[src/rtl/ps2_key_tracker.sv]
// rtl/ps2_key_tracker.sv - PS/2 Set-2 scan-code decoder tracking held state of several keys
module ps2_key_tracker #(
    parameter int                      NUM_KEYS       = 4,
    parameter logic [NUM_KEYS*8-1:0]   KEY_CODES      = {8'h4B, 8'h44, 8'h1B, 8'h1D},
    parameter logic [NUM_KEYS-1:0]     KEY_EXT        = '0,
    parameter int                      TIMEOUT_CYCLES = 100000
) (
    input  logic                clock,
    input  logic                resetn,
    input  logic [7:0]          ps2_key_data,
    input  logic                ps2_key_pressed,
    input  logic                clear_all,
    output logic [NUM_KEYS-1:0] key_held,
    output logic [NUM_KEYS-1:0] key_press,
    output logic [NUM_KEYS-1:0] key_release,
    output logic                any_held,
    output logic                seq_error
);

    localparam int            CW           = $clog2(TIMEOUT_CYCLES + 1);
    localparam logic [CW-1:0] TIMEOUT_LAST = CW'(TIMEOUT_CYCLES - 1);

    typedef enum logic [1:0] {
        IDLE,
        GOT_E0,
        GOT_F0,
        GOT_E0F0
    } state_t;

    state_t              state;
    logic [CW-1:0]       tmo_cnt;
    logic [NUM_KEYS-1:0] code_hit;
    logic [NUM_KEYS-1:0] hit_std;
    logic [NUM_KEYS-1:0] hit_ext;
    logic                is_e0;
    logic                is_f0;

    // Compare the incoming byte against every table entry; ext flag splits the hits
    always_comb begin
        code_hit = '0;
        for (int i = 0; i < NUM_KEYS; i++) begin
            code_hit[i] = (ps2_key_data == KEY_CODES[8*i +: 8]);
        end
        hit_std = code_hit & ~KEY_EXT;
        hit_ext = code_hit & KEY_EXT;
        is_e0   = (ps2_key_data == 8'hE0);
        is_f0   = (ps2_key_data == 8'hF0);
    end

    // Prefix FSM, timeout counter, held levels and registered pulses
    always_ff @(posedge clock or negedge resetn) begin
        if (!resetn) begin
            state       <= IDLE;
            tmo_cnt     <= '0;
            key_held    <= '0;
            key_press   <= '0;
            key_release <= '0;
            seq_error   <= 1'b0;
        end else begin
            key_press   <= '0;
            key_release <= '0;
            seq_error   <= 1'b0;
            if (clear_all) begin
                // Silent wipe: no release pulses and any coincident byte is dropped
                state    <= IDLE;
                tmo_cnt  <= '0;
                key_held <= '0;
            end else if (ps2_key_pressed) begin
                tmo_cnt <= '0;
                case (state)
                    IDLE: begin
                        if (is_e0) begin
                            state <= GOT_E0;
                        end else if (is_f0) begin
                            state <= GOT_F0;
                        end else begin
                            key_press <= hit_std & ~key_held;
                            key_held  <= key_held | hit_std;
                        end
                    end
                    GOT_E0: begin
                        if (is_f0) begin
                            state <= GOT_E0F0;
                        end else if (!is_e0) begin
                            key_press <= hit_ext & ~key_held;
                            key_held  <= key_held | hit_ext;
                            state     <= IDLE;
                        end
                    end
                    GOT_F0: begin
                        state <= IDLE;
                        if (is_e0 || is_f0) begin
                            seq_error <= 1'b1;
                        end else begin
                            key_release <= hit_std & key_held;
                            key_held    <= key_held & ~hit_std;
                        end
                    end
                    default: begin
                        state <= IDLE;
                        if (is_e0 || is_f0) begin
                            seq_error <= 1'b1;
                        end else begin
                            key_release <= hit_ext & key_held;
                            key_held    <= key_held & ~hit_ext;
                        end
                    end
                endcase
            end else if (state != IDLE) begin
                // A stalled prefix is abandoned so a lost byte cannot wedge the decoder
                if (tmo_cnt == TIMEOUT_LAST) begin
                    state     <= IDLE;
                    tmo_cnt   <= '0;
                    seq_error <= 1'b1;
                end else begin
                    tmo_cnt <= tmo_cnt + CW'(1);
                end
            end else begin
                tmo_cnt <= '0;
            end
        end
    end

    // Summary level straight from the held register
    always_comb begin
        any_held = |key_held;
    end

endmodule

[config.mk]
export PLATFORM = ihp-sg13g2
export DESIGN_NAME = ps2_key_tracker
export DESIGN_NICKNAME = d
export VERILOG_FILES = /design/src/rtl/ps2_key_tracker.sv
export SDC_FILE = /design/constraint.sdc
export NUM_CORES = 1
export LEC_CHECK = 0
export BUFFER_PORTS_ARGS = -buffer_cell sg13g2_buf_4
export CAP_MARGIN = 20
export CORE_AREA = 24 24 112 115
export DETAILED_ROUTE_END_ITERATION = 12
export DIE_AREA = 0 0 136 139
export PLACE_DENSITY = 0.66
export RECOVER_POWER = 25
export SYNTH_ARGS = -nofsm -noshare
export SYNTH_HDL_FRONTEND = slang
export SYNTH_SLANG_ARGS = --single-unit
[constraint.sdc]
create_clock -name clock -period 1.3 [get_ports clock]
set_input_delay 0.065 -clock clock [delete_from_list [all_inputs] [get_ports clock]]
set_output_delay 0.065 -clock clock [all_outputs]
set_load 0.03 [all_outputs]
======== Word level (Yosys, flattened, before mapping) ========
Index checks and enable logic that the tools add are counted.
word-level totals
  register bits ........................... 32
  latch bits .............................. 0
  memory bits (read-only) ................. 0
  input bits .............................. 12
  memory bits (writable) .................. 0
  memories kept ........................... 0
cells by class
  shift-type cells ........................ 0
  $mul .................................... 0
  $lt $le $gt $ge ......................... 0
  eq/ne operators ......................... 14
  reductions and logical operators ........ 11
  multiplexer cells ....................... 34
  div/mod/pow operators ................... 0
  add/subtract/negate cells ............... 1
  bitwise gates (word level) .............. 6
operators with widths
  cell                                            number
  2-to-1 mux 17 bit                               4
  2-to-1 mux 4 bit                                14
  adder 17 x 1 -> 17 bit (second input constant)  1
  == test 17 bit (second input constant)          1
  == test 8 x 5 -> 1 bit (second input constant)  2
  == test 8 x 7 -> 1 bit (second input constant)  2
  == test 8 bit (second input constant)           2
  2-to-1 mux 2 bit                                8
  AND 4 bit                                       3
  != test 5 bit (second input constant)           2
  != test 3 bit (second input constant)           3
  nonzero test 3 bit                              3
  NOT 4 bit                                       2
  case mux 4 bit (2 select lines)                 1
  2-to-1 mux 1 bit                                6
  AND reduction 5 bit                             1
  bitwise OR 4 bit                                1
  case mux 2 bit (2 select lines)                 1
  AND reduction 4 bit                             1
  nonzero test 2 bit                              2
  OR reduction 4 bit                              1
  == test 2 x 1 -> 1 bit (second input constant)  1
  == test 2 bit (second input constant)           1
  logical NOT 2 bit                               1
  other kinds (2)                                 2

======== Logic depth before layout (Yosys ltp) ========
Gate-level depths: netlist of the first run.
  depth after elaboration ................. 7
  mapped depth ............................ 6

======== Worst setup path after synthesis of the first run ========
No wires, ideal clock.
  path type ............................... register to register
  start point ............................. register tmo_cnt[1]
  end point ............................... register tmo_cnt[16]
  slack ................................... 0.265 ns
  arrival ................................. 0.910 ns
  clock period less this slack ............ 1.035 ns
  stages on the path, launching flop included .. 6
  cells stage by stage .................... dfrbpq_1 > nand4_1 > nor4_2 > nand3_1 > xnor2_1 > nor2b_1
on the way
  longest elaborated chain between the ends .. 5
  elaborated cells between the ends (all ways) .. 6
ends and longest elaborated chain
  item                                                      RTL line  source
  from (decl)                                               31        logic [CW-1:0] tmo_cnt;
  from (signal assigned)                                    116       tmo_cnt <= tmo_cnt + CW'(1);
  adder 17 x 1 -> 17 bit or == test 17 bit (tied branches)  116, 111
  2-to-1 mux 17 bit *                                       111       if (tmo_cnt == TIMEOUT_LAST) begin
  2-to-1 mux 17 bit *                                       109       end else if (state != IDLE) begin
  2-to-1 mux 17 bit *                                       68        end else if (ps2_key_pressed) begin
  2-to-1 mux 17 bit *                                       63        if (clear_all) begin
Mark *: on every way between the ends. The rest lies on a longest branch, timed or not.
A chain may end at the register's enable or synchronous reset.

======== Final worst setup path of the first run ========
  start point ............................. register tmo_cnt[2]
  end point ............................... register state[0]
on the way
  longest elaborated chain between the ends .. 3
ends and longest elaborated chain
  item                                  RTL line  source
  == test 17 bit                        111
  nonzero test 3 bit (no source line)   -
  AND reduction 4 bit (no source line)  -
  to (signal assigned)                  91        state <= IDLE;
  to (signal assigned)                  100       state <= IDLE;
  to (signal assigned)                  112       state <= IDLE;
  to (decl)                             30        state_t state;
No other way between the ends.

==> results of run 1 <==
## cells in the mapped netlist
master,instances
or4_1,1
and2_1,3
nor2b_1,10
mux2_1,4
xnor2_1,10
nand4_1,9
and3_1,1
a21o_1,1
xor2_1,6
buf_1,2
a22oi_1,1
nand2b_1,6
o21ai_1,1
nor3_1,10
and4_1,2
nand3b_1,1
inv_1,5
or2_1,2
a21oi_1,3
nor4_2,1
dfrbpq_1,32
nand2_1,13
nor4_1,3
or3_1,1
nand3_1,3
nor2_1,27
buf_2,1
## layout by cell type (no fill, tap or decap), types with 4 or more instances in the layout
cell      Yosys  layout
mux2_1        4       4
dfrbpq_1     32      32
nor2_1       27      27
nand4_1       9       9
buf_4         0      33
nor2b_1      10      10
xnor2_1      10      10
inv_1         5       5
xor2_1        6       6
nor3_1       10      10
buf_1         2       9
nand2_1      13      13
nand2b_1      6       6
## sequential cells by signal, summed over array words and instances, names as in the netlist
signal / flops
seq_error: 1
key_release: 4
state: 2
key_held: 4
tmo_cnt: 17
key_press: 4
## layout make-up
| class | count | area, um^2 | area share |
|---|---|---|---|
| sequential | 32 | 1568 | 0.4675 |
| clock buffer | 9 | 130.6 | 0.03896 |
| multi-input combinational | 119 | 1198 | 0.3571 |
| timing repair buffer | 34 | 430.0 | 0.1282 |
| inverter | 5 | 27.22 | 0.008117 |
## critical path, delay by kind of cell (launching register included)
family	cells	cell delay, ns
AO/OA/AOI/OAI	3	0.33
flip-flops	1	0.22
AND/OR/NAND/NOR	2	0.50
## logic make-up (layout without fill, tap and decap cells)
family	after synthesis	count (layout)	share of synthesized area
flip-flops	32	32	0.5567
AND/OR/NAND/NOR	93	93	0.2958
multiplexers	4	4	0.02577
XOR/XNOR	16	16	0.08248
buffers and inverters	8	48	0.01804
AO/OA/AOI/OAI	6	6	0.02125
## power breakdown
part / internal (mW) / switching (mW)
Combinational: 0.0263 / 0.0299
Sequential: 1.33 / 0.000315
Clock: 0.252 / 0.215
Total: 1.61 / 0.245
## metal layers
metal | share of wire | global-route usage
Metal5 | 0 | 0
Metal4 | 0.023 | 0
Metal3 | 0.45 | 0.05969
Metal2 | 0.53 | 0.08859
## path summary, 6_finish.rpt
kind | end | slack, ns | cells after the start
setup / recovery | state[0] | 0.13 | 5
hold / removal | seq_error | 0.06 | 3
setup reg to reg | state[0] | 0.13 | 5
hold reg to reg | key_press[0] | 0.31 | 1
max in group asynchronous | tmo_cnt[13] | 0.69 | 3
min in group asynchronous | key_release[1] | 0.09 | 1
==> metrics.md, run 1 <==
| Metric | Value |
|---|---|
| Top cell type's share of synthesized area | `0.5567` |
| Vias | `1147` |
| Critical path class | `register to register` |
| Clock Skews | `0.004022 ns` |
| Placer Congestion | `0.4868` |
| Pwr Density | `553.0 nW/um^2` |
| Max-fanout violation count | `0` |
| First-pass GRT wire length | `7416 um` |
| CP max stage cell | `nand4_1` |
| Max Freq | `851.4 MHz` |
| Die W | `136 um` |
| IO buf count | `25` |
| Die Y | `139 um` |
| Cts hold-fix bufs | `1` |
| Design Power | `1.854 mW` |
| Crit-path cells | `nand4_1 > nor4_1 > a21oi_1 > o21ai_1 > a21oi_1` |
| Fin area | `3353 um^2` |
| Tmin final | `1.175 ns` |
| Worst vdd ir | `2717 uV` |
| Worst rel slew slack | `0.8450` |
| Critical Path Fanout Max | `4` |
| Slew Viols, Final | `0` |
| Post-DP HPWL | `3655 um` |
| Post-Syn Area | `2816 um^2` |
| Largest net degree at the start of global routing | `9` |
| GRT Util Overall | `0.03641` |
| Worst-path clk slew | `0.04 ns` |
| Setup violators final | `0` |
| Place WS | `0.1543 ns` |
| Post-layout util | `0.4391` |
| CTS tree | `done` |
| FILL cells | `481` |
| Post-Syn Nets | `171` |
| Setup ws final | `0.1254 ns` |
| Outcome | `finished clean` |
| Tcrit/Tclk final | `0.9035` |
| Slew @ Worst Pin | `0.3887 ns` |
| Gate Count Post-Synth | `159` |
| Worst reg2reg startpoint | `tmo_cnt[2]` |
| Critical Path Sink Type | `register` |
| Hold WC Path Type | `input port to register` |
| P&R area growth vs syn | `19.07%` |
| Vias in the first global route | `1212` |
| Clock root buffer | `buf_4` |
| DRT antenna net count | `0` |
| Total congestion overflow | `0` |
| Synth top area cells | `dfrbpq_1, nor2_1, xnor2_1, nand4_1, nand2_1` |
| Share of layout cells above drive strength 1 | `0.1709` |
| Hold Startpoint | `ps2_key_pressed` |
| Critical Path Start | `tmo_cnt[2]` |
| First DRT Iteration DRCs | `58` |
| Final wirelength | `4651 um` |
| TNS Setup | `0 ns` |
| Slowest stage delay, CP | `0.25 ns` |
| Num rows | `23` |
| Postcts setup bufs | `0` |
| CTS sink cnt | `32` |
| Post_cts resized | `0` |
| Metal2 wire length | `2469 um` |
| H-tree levels | `3` |
| WL Metal3 | `2073 um` |
| Synth unique cells | `27` |
| Area leader, netlist | `dfrbpq_1` |
| RSZ-0062 raised after global routing | `no` |
| Die ar. | `18900 um^2` |
| Synth Warn # | `1` |
| Tap cell count | `0` |
| # nets final | `213` |
| Via density | `5.764` |
| Final hold vios | `0` |
| DP Cell Count | `189` |
| Max Cap Viol | `0` |
| Mean Syn Cell Area | `17.71 um^2` |
| Initial antenna violation count | `0` |
| Flops & latches, synth | `32` |
| I/O pins | `26` |
| DRC errors left | `0` |
| Worst-Skew Late Latency | `0.22 ns` |
| 1st-pass router iterations | `4` |
| Required @ worst endpoint | `1.40 ns` |
| Crit path DAT | `1.27 ns` |
| Area after DPL | `3221 um^2` |
| Core box area | `7637 um^2` |
| Setup crit start kind | `register` |
| Leak | `279.3 nW` |
| TritonCTS Buffers | `9` |
| Metal4 WL | `108 um` |
| Maximum buffer depth of the clock tree | `2` |
| Sequential area share after synthesis | `0.5567` |
| Final hold slack | `0.05917 ns` |
| N_diodes | `0` |
| Initial Util | `0.3687` |
| Non-filler instance count after layout | `199` |
| CP most frequent cell | `a21oi_1` |
| Wire per inst | `23.37 um` |
(Power assumes the default switching activity.)
==> run 2, diff against run 1 <==
--- a/config.mk
+++ b/config.mk
@@ -10,7 +10,7 @@
 export CORE_AREA = 24 24 112 115
 export DETAILED_ROUTE_END_ITERATION = 12
 export DIE_AREA = 0 0 136 139
-export PLACE_DENSITY = 0.66
+export PLACE_DENSITY_LB_ADDON = 0.2
 export RECOVER_POWER = 25
 export SYNTH_ARGS = -nofsm -noshare
 export SYNTH_HDL_FRONTEND = slang
==> run 2 against run 1 <==
Net effect: via count increased by 2.8%; highest routed layer unchanged; worst setup slack improved by 0.0055 ns; combinational power about the same; largest cell class unchanged; final cell count unchanged; global-route usage increased by 0.29 points; final area increased by 0.22%.
==> metrics.md, run 2 (same netlist as run 1, synthesis figures left out) <==
| Metric | Value |
|---|---|
| Wire per inst | `24.55 um (+5.1%)` |
| Tmin final | `1.169 ns (-0.005531 ns)` |
| Fin area | `3360 um^2 (+0.22%)` |
| Clock root buffer | `buf_4` |
| N_diodes | `0 (unchanged)` |
| Tap cell count | `0 (unchanged)` |
| Required @ worst endpoint | `1.40 ns (about the same)` |
| Die Y | `139 um (unchanged)` |
| Post_cts resized | `0 (unchanged)` |
| Num rows | `23 (unchanged)` |
| # nets final | `213 (unchanged)` |
| Number of flip-flops in the largest register | `17 (unchanged)` |
| Hold WC Path Type | `input port to register` |
| CTS sink cnt | `32 (unchanged)` |
| Largest Register | `tmo_cnt` |
| Outcome | `finished clean` |
| First-pass GRT wire length | `8229 um (+11%)` |
| Post-layout util | `0.4400 (+0.0009510)` |
| DRC errors left | `0 (unchanged)` |
| GRT Util Overall | `0.03934 (+0.002936)` |
| Placer Congestion | `0.5231 (+7.5%)` |
| Leak | `281.4 nW (+0.77%)` |
| CP max stage cell | `dfrbpq_1` |
| Clock Skews | `0.002731 ns (-0.001291 ns)` |
| Worst reg2reg startpoint | `tmo_cnt[0]` |
| Critical path class | `register to register` |
| Hold Startpoint | `ps2_key_pressed` |
| Tcrit/Tclk final | `0.8993 (-0.004255)` |
| Max Freq | `855.4 MHz (+0.47%)` |
| DRT antenna net count | `0 (unchanged)` |
| Largest net degree at the start of global routing | `9 (unchanged)` |
| Post-DP HPWL | `3846 um (+5.2%)` |
| Vias | `1179 (+2.8%)` |
| CP most frequent cell | `a21oi_1` |
| Maximum buffer depth of the clock tree | `2 (unchanged)` |
| Final hold vios | `0 (unchanged)` |
| First DRT Iteration DRCs | `81 (+40%)` |
| Setup crit start kind | `register` |
| Die ar. | `18900 um^2 (unchanged)` |
| Worst vdd ir | `4301 uV (+58%)` |
| Slew @ Worst Pin | `0.3729 ns (-0.01578 ns)` |
| Slew Viols, Final | `0 (unchanged)` |
| Setup violators final | `0 (unchanged)` |
| Total congestion overflow | `0 (unchanged)` |
| CTS tree | `done` |
| RSZ-0062 raised after global routing | `no` |
| Final hold slack | `0.05684 ns (-0.002323 ns)` |
| Initial Util | `0.3687 (unchanged)` |
| Critical Path Start | `tmo_cnt[0]` |
| Vias in the first global route | `1323 (+9.2%)` |
| Area after DPL | `3208 um^2 (-0.39%)` |
| TNS Setup | `0 ns (unchanged)` |
| Core box area | `7637 um^2 (unchanged)` |
| DP Cell Count | `188 (-0.53%)` |
| Initial antenna violation count | `0 (unchanged)` |
| Slowest stage delay, CP | `0.23 ns (-0.02 ns)` |
| Delay-heaviest family, CP | `simple AND/OR/NAND/NOR gates` |
| I/O pins | `26 (unchanged)` |
| Crit path DAT | `1.27 ns (about the same)` |
| Via density | `5.925 (+2.8%)` |
| Critical Path Sink Type | `register` |
| Die W | `136 um (unchanged)` |
| Worst-Skew Late Latency | `0.22 ns (about the same)` |
| Crit-path cells | `nand4_1 > buf_4 > nor4_1 > a21oi_1 > o21ai_1 > a21oi_1` |
| Non-filler instance count after layout | `199 (unchanged)` |
| Worst-path clk slew | `0.04 ns (about the same)` |
| Max-fanout violation count | `0 (unchanged)` |
| Commonest non-fill, non-tap cell in the layout | `buf_4` |
| IO buf count | `25 (unchanged)` |
| Share of layout cells above drive strength 1 | `0.1759 (+0.005025)` |
| 1st-pass router iterations | `4 (unchanged)` |
| Setup ws final | `0.1309 ns (+0.005531 ns)` |
| Final wirelength | `4886 um (+5.1%)` |
| Critical Path Fanout Max | `6 (+2)` |
| TritonCTS Buffers | `9 (unchanged)` |
| Design Power | `1.856 mW (+0.12%)` |
| P&R area growth vs syn | `19.33%` |
| Place WS | `0.1153 ns (-0.03900 ns)` |
| Pwr Density | `552.4 nW/um^2 (-0.10%)` |
| Most frequent cells in the layout | `buf_4, dfrbpq_1, nor2_1, nand2_1` |
| CP Buf/Inv Count | `1 (+1)` |
| Worst rel slew slack | `0.8513 (+0.006294)` |
| H-tree levels | `3 (unchanged)` |
| Max Cap Viol | `0 (unchanged)` |
## run 2: path summary, 6_finish.rpt
check / to / slack [ns] / cells after the start
min reg2reg: key_press[0] / 0.32 / 1
max: state[0] / 0.13 / 6
min in group asynchronous: key_held[2] / 0.20 / 1
max in group asynchronous: key_release[0] / 0.64 / 3
max reg2reg: state[0] / 0.13 / 6
min: seq_error / 0.06 / 3
## run 2: cell type report
class	instances	area (um^2)
multi-input cells	119	1198
fillers	469	4277
clock buffers	9	130.6
inverters	5	27.22
flip-flops and latches	32	1568
repair buffers	34	437.3
## run 2: timing repair
item	4_1_cts	5_1_grt
endpoints found under the setup margin	0	8
hold buffers	1	0
hold endpoints to repair	1	0
setup buffers	0	1
## run 2: metal layers
layer | share of wire | track usage | routed length (um)
Metal2 | 0.55 | 0.09885 | 2709
Metal4 | 0.0090 | 0 | 44
Metal3 | 0.44 | 0.06200 | 2132
Metal5 | 0 | 0 | 0
## run 2: where the power goes
group | internal [mW] | switching [mW]
clock network | 0.252 | 0.217
registers | 1.33 | 0.000309
logic | 0.0259 | 0.0306
total | 1.61 | 0.248
## run 2: tightest hold or removal path: cells and delay by family
| family | cells | cell delay [ns] |
|---|---|---|
| AOI/OAI and AO/OA | 1 | 0.05 |
| buffers and inverters | 1 | 0.07 |
| and+or+nand+nor | 1 | 0.04 |
==> run 3, diff against run 2 <==
--- a/config.mk
+++ b/config.mk
@@ -12,6 +12,7 @@
 export DIE_AREA = 0 0 136 139
 export PLACE_DENSITY_LB_ADDON = 0.2
 export RECOVER_POWER = 25
+export REMOVE_ABC_BUFFERS = 1
 export SYNTH_ARGS = -nofsm -noshare
 export SYNTH_HDL_FRONTEND = slang
 export SYNTH_SLANG_ARGS = --single-unit
==> run 3 against run 2 <==
Net effect: clock skew grew 0.0015 ns; power grew 0.50%; first-iteration DRC count shrank 35%; clock power grew 2%; sequential share of layout area shrank 0.23 points; highest routed layer unchanged.
==> metrics.md, run 3 (same netlist as run 1, synthesis figures left out) <==
| Metric | Value |
|---|---|
| Outcome | `finished clean` |
| Setup violators final | `0 (unchanged)` |
| DRT antenna net count | `0 (unchanged)` |
| Number of flip-flops in the largest register | `17 (unchanged)` |
| Largest Register | `tmo_cnt` |
| Hold path endpoint | `seq_error` |
| H-tree levels | `3 (unchanged)` |
| # nets final | `216 (+1.4%)` |
| Vias | `1215 (+3.1%)` |
| Tmin final | `1.132 ns (-0.03691 ns)` |
| Tap cell count | `0 (unchanged)` |
| DRC errors left | `0 (unchanged)` |
| Clock root buffer | `buf_4` |
| N_diodes | `0 (unchanged)` |
| DP Cell Count | `189 (+0.53%)` |
| Worst rel slew slack | `0.8628 (+0.01151)` |
| Crit path DAT | `1.22 ns (-0.05 ns)` |
| Core box area | `7637 um^2 (unchanged)` |
| CTS tree | `done` |
| Power share of the clock group | `0.256 (+0.003)` |
| Worst-path clk slew | `0.04 ns (about the same)` |
| Worst R2R Path Depth | `6 (unchanged)` |
| Hold WC Path Type | `input port to register` |
| Placer Congestion | `0.5330 (+1.9%)` |
| Critical path class | `register to register` |
| Largest net degree at the start of global routing | `9 (unchanged)` |
| Die W | `136 um (unchanged)` |
| Vias in the first global route | `1316 (-0.53%)` |
| First-pass GRT wire length | `8445 um (+2.6%)` |
| 1st-pass router iterations | `4 (unchanged)` |
| Reg-to-reg slack, setup | `0.17 ns (+0.04 ns)` |
| Commonest non-fill, non-tap cell in the layout | `buf_4` |
| Max Freq | `883.3 MHz (+3.3%)` |
| Critical Path Sink Type | `register` |
| Final wirelength | `5147 um (+5.3%)` |
| Slew Viols, Final | `0 (unchanged)` |
| Final hold slack | `0.05036 ns (-0.006485 ns)` |
| GR Layer Usage Metal4 | `0 (unchanged)` |
| Worst Hold Path Cells | `3 (unchanged)` |
| GRT Util Overall | `0.04132 (+0.001975)` |
| Max Cap Viol | `0 (unchanged)` |
| Die Y | `139 um (unchanged)` |
| Initial antenna violation count | `0 (unchanged)` |
| Critical Path Fanout Max | `6 (unchanged)` |
| Worst-Skew Late Latency | `0.22 ns (about the same)` |
| Maximum buffer depth of the clock tree | `2 (unchanged)` |
| IO buf count | `25 (unchanged)` |
| Required @ worst endpoint | `1.39 ns (about the same)` |
| Setup crit start kind | `register` |
| I/O pins | `26 (unchanged)` |
| Hold Startpoint | `ps2_key_pressed` |
| Wire per inst | `25.48 um (+3.8%)` |
| GR peak layer | `Metal2` |
| TritonCTS Buffers | `9 (unchanged)` |
| Initial Util | `0.3687 (unchanged)` |
| Reg power frac | `0.713 (-0.004)` |
| Post-DP HPWL | `3970 um (+3.2%)` |
| Pwr Density | `552.5 nW/um^2 (about the same)` |
| First DRT Iteration DRCs | `53 (-35%)` |
| Grt Metal3 use | `0.06699 (+0.004990)` |
| Final hold vios | `0 (unchanged)` |
| FF-to-FF End | `tmo_cnt[16]` |
| Max-fanout violation count | `0 (unchanged)` |
| CTS sink cnt | `32 (unchanged)` |
| Die ar. | `18900 um^2 (unchanged)` |
| Comb pwr share | `0.031 (about the same)` |
| TNS Setup | `0 ns (unchanged)` |
| Leak | `278.4 nW (-1.1%)` |
| RSZ-0062 raised after global routing | `no` |
| Metal2 GRT Util | `0.1015 (+0.002627)` |
| Switch share | `0.1377 (+0.004121)` |
| Int Pwr | `1.609 mW (about the same)` |
| Non-filler instance count after layout | `202 (+1.5%)` |
| Switch Pwr | `0.2568 mW (+3.6%)` |
| Total congestion overflow | `0 (unchanged)` |
| FILL cells | `472 (+0.64%)` |
| Post_cts resized | `0 (unchanged)` |
| Worst vdd ir | `4731 uV (+10%)` |
| Most frequent cells in the layout | `buf_4, dfrbpq_1, nor2_1, nand2_1, buf_1` |
| P&R area growth vs syn | `19.91%` |
| Worst reg2reg startpoint | `tmo_cnt[0]` |
| Slew @ Worst Pin | `0.3440 ns (-0.02886 ns)` |
| Via density | `6.015 (+1.5%)` |
| Num rows | `23 (unchanged)` |
| Clock Skews | `0.004212 ns (+0.001481 ns)` |
| Share of layout cells above drive strength 1 | `0.1733 (-0.002612)` |
| Tcrit/Tclk final | `0.8709 (-0.02839)` |
[run 3: worst max path at each step]
stage / start / endpoint / slack (ns) / cells after the start
3_3_place_gp: tmo_cnt[0] / seq_error / 0.18 / 5
2_1_floorplan: tmo_cnt[1] / tmo_cnt[16] / 0.26 / 5
4_1_cts: tmo_cnt[0] / state[0] / 0.13 / 5
6_report: tmo_cnt[0] / tmo_cnt[16] / 0.17 / 6
5_1_grt: tmo_cnt[0] / state[0] / 0.02 / 6
3_5_place_dp: tmo_cnt[0] / state[0] / 0.15 / 5
[run 3: through the flow]
stage / power, mW / utilization / instance area (um^2) / setup WS (ns)
CTS: 1.886 / 0.4402 / 3362 / 0.1342
finish: 1.866 / 0.4421 / 3377 / 0.1679
detailed placement: 1.402 / 0.4210 / 3215 / 0.1473
floorplan: 1.359 / - / 2792 / 0.2646
global placement: 1.400 / 0.4210 / 3215 / 0.1751
global route: 1.929 / 0.4421 / 3377 / 0.02129
[run 3: final cells by class]
| cell class | count | area (um^2) | share of cell area |
|---|---|---|---|
| timing repair buffer | 37 | 453.6 | 0.1343 |
| multi-input combinational | 119 | 1198 | 0.3546 |
| sequential | 32 | 1568 | 0.4643 |
| clock buffer | 9 | 130.6 | 0.03869 |
| inverter | 5 | 27.22 | 0.008060 |
[run 3: layer usage]
layer / vias to the layer above / wire [um]
Metal5: - / 0
Metal4: 0 / 79
Metal3: 12 / 2221
Metal2: 549 / 2846
Metal1: 654 / -
[run 3: power by group through the flow]
stage | Clock, mW | Combinational (mW) | Sequential, mW
floorplan | 0 | 0.0128 | 1.35
global placement | 0 | 0.0555 | 1.34
detailed placement | 0 | 0.0572 | 1.34
CTS | 0.497 | 0.0593 | 1.33
global route | 0.538 | 0.0630 | 1.33
finish | 0.478 | 0.0575 | 1.33
[run 3: timing repair]
item	4_1_cts	5_1_grt
endpoints found under the setup margin	0	5
hold endpoints to repair	3	0
hold buffers	1	0
setup buffers	0	3
[run 3: worst max-delay path, stage by stage, from the launching register on]
cell and delay, ns:
dfrbpq_1 0.24, nand4_1 0.13, buf_2 0.11, nor4_2 0.20, nand3_1 0.14, xnor2_1 0.08
nor2b_1 0.10
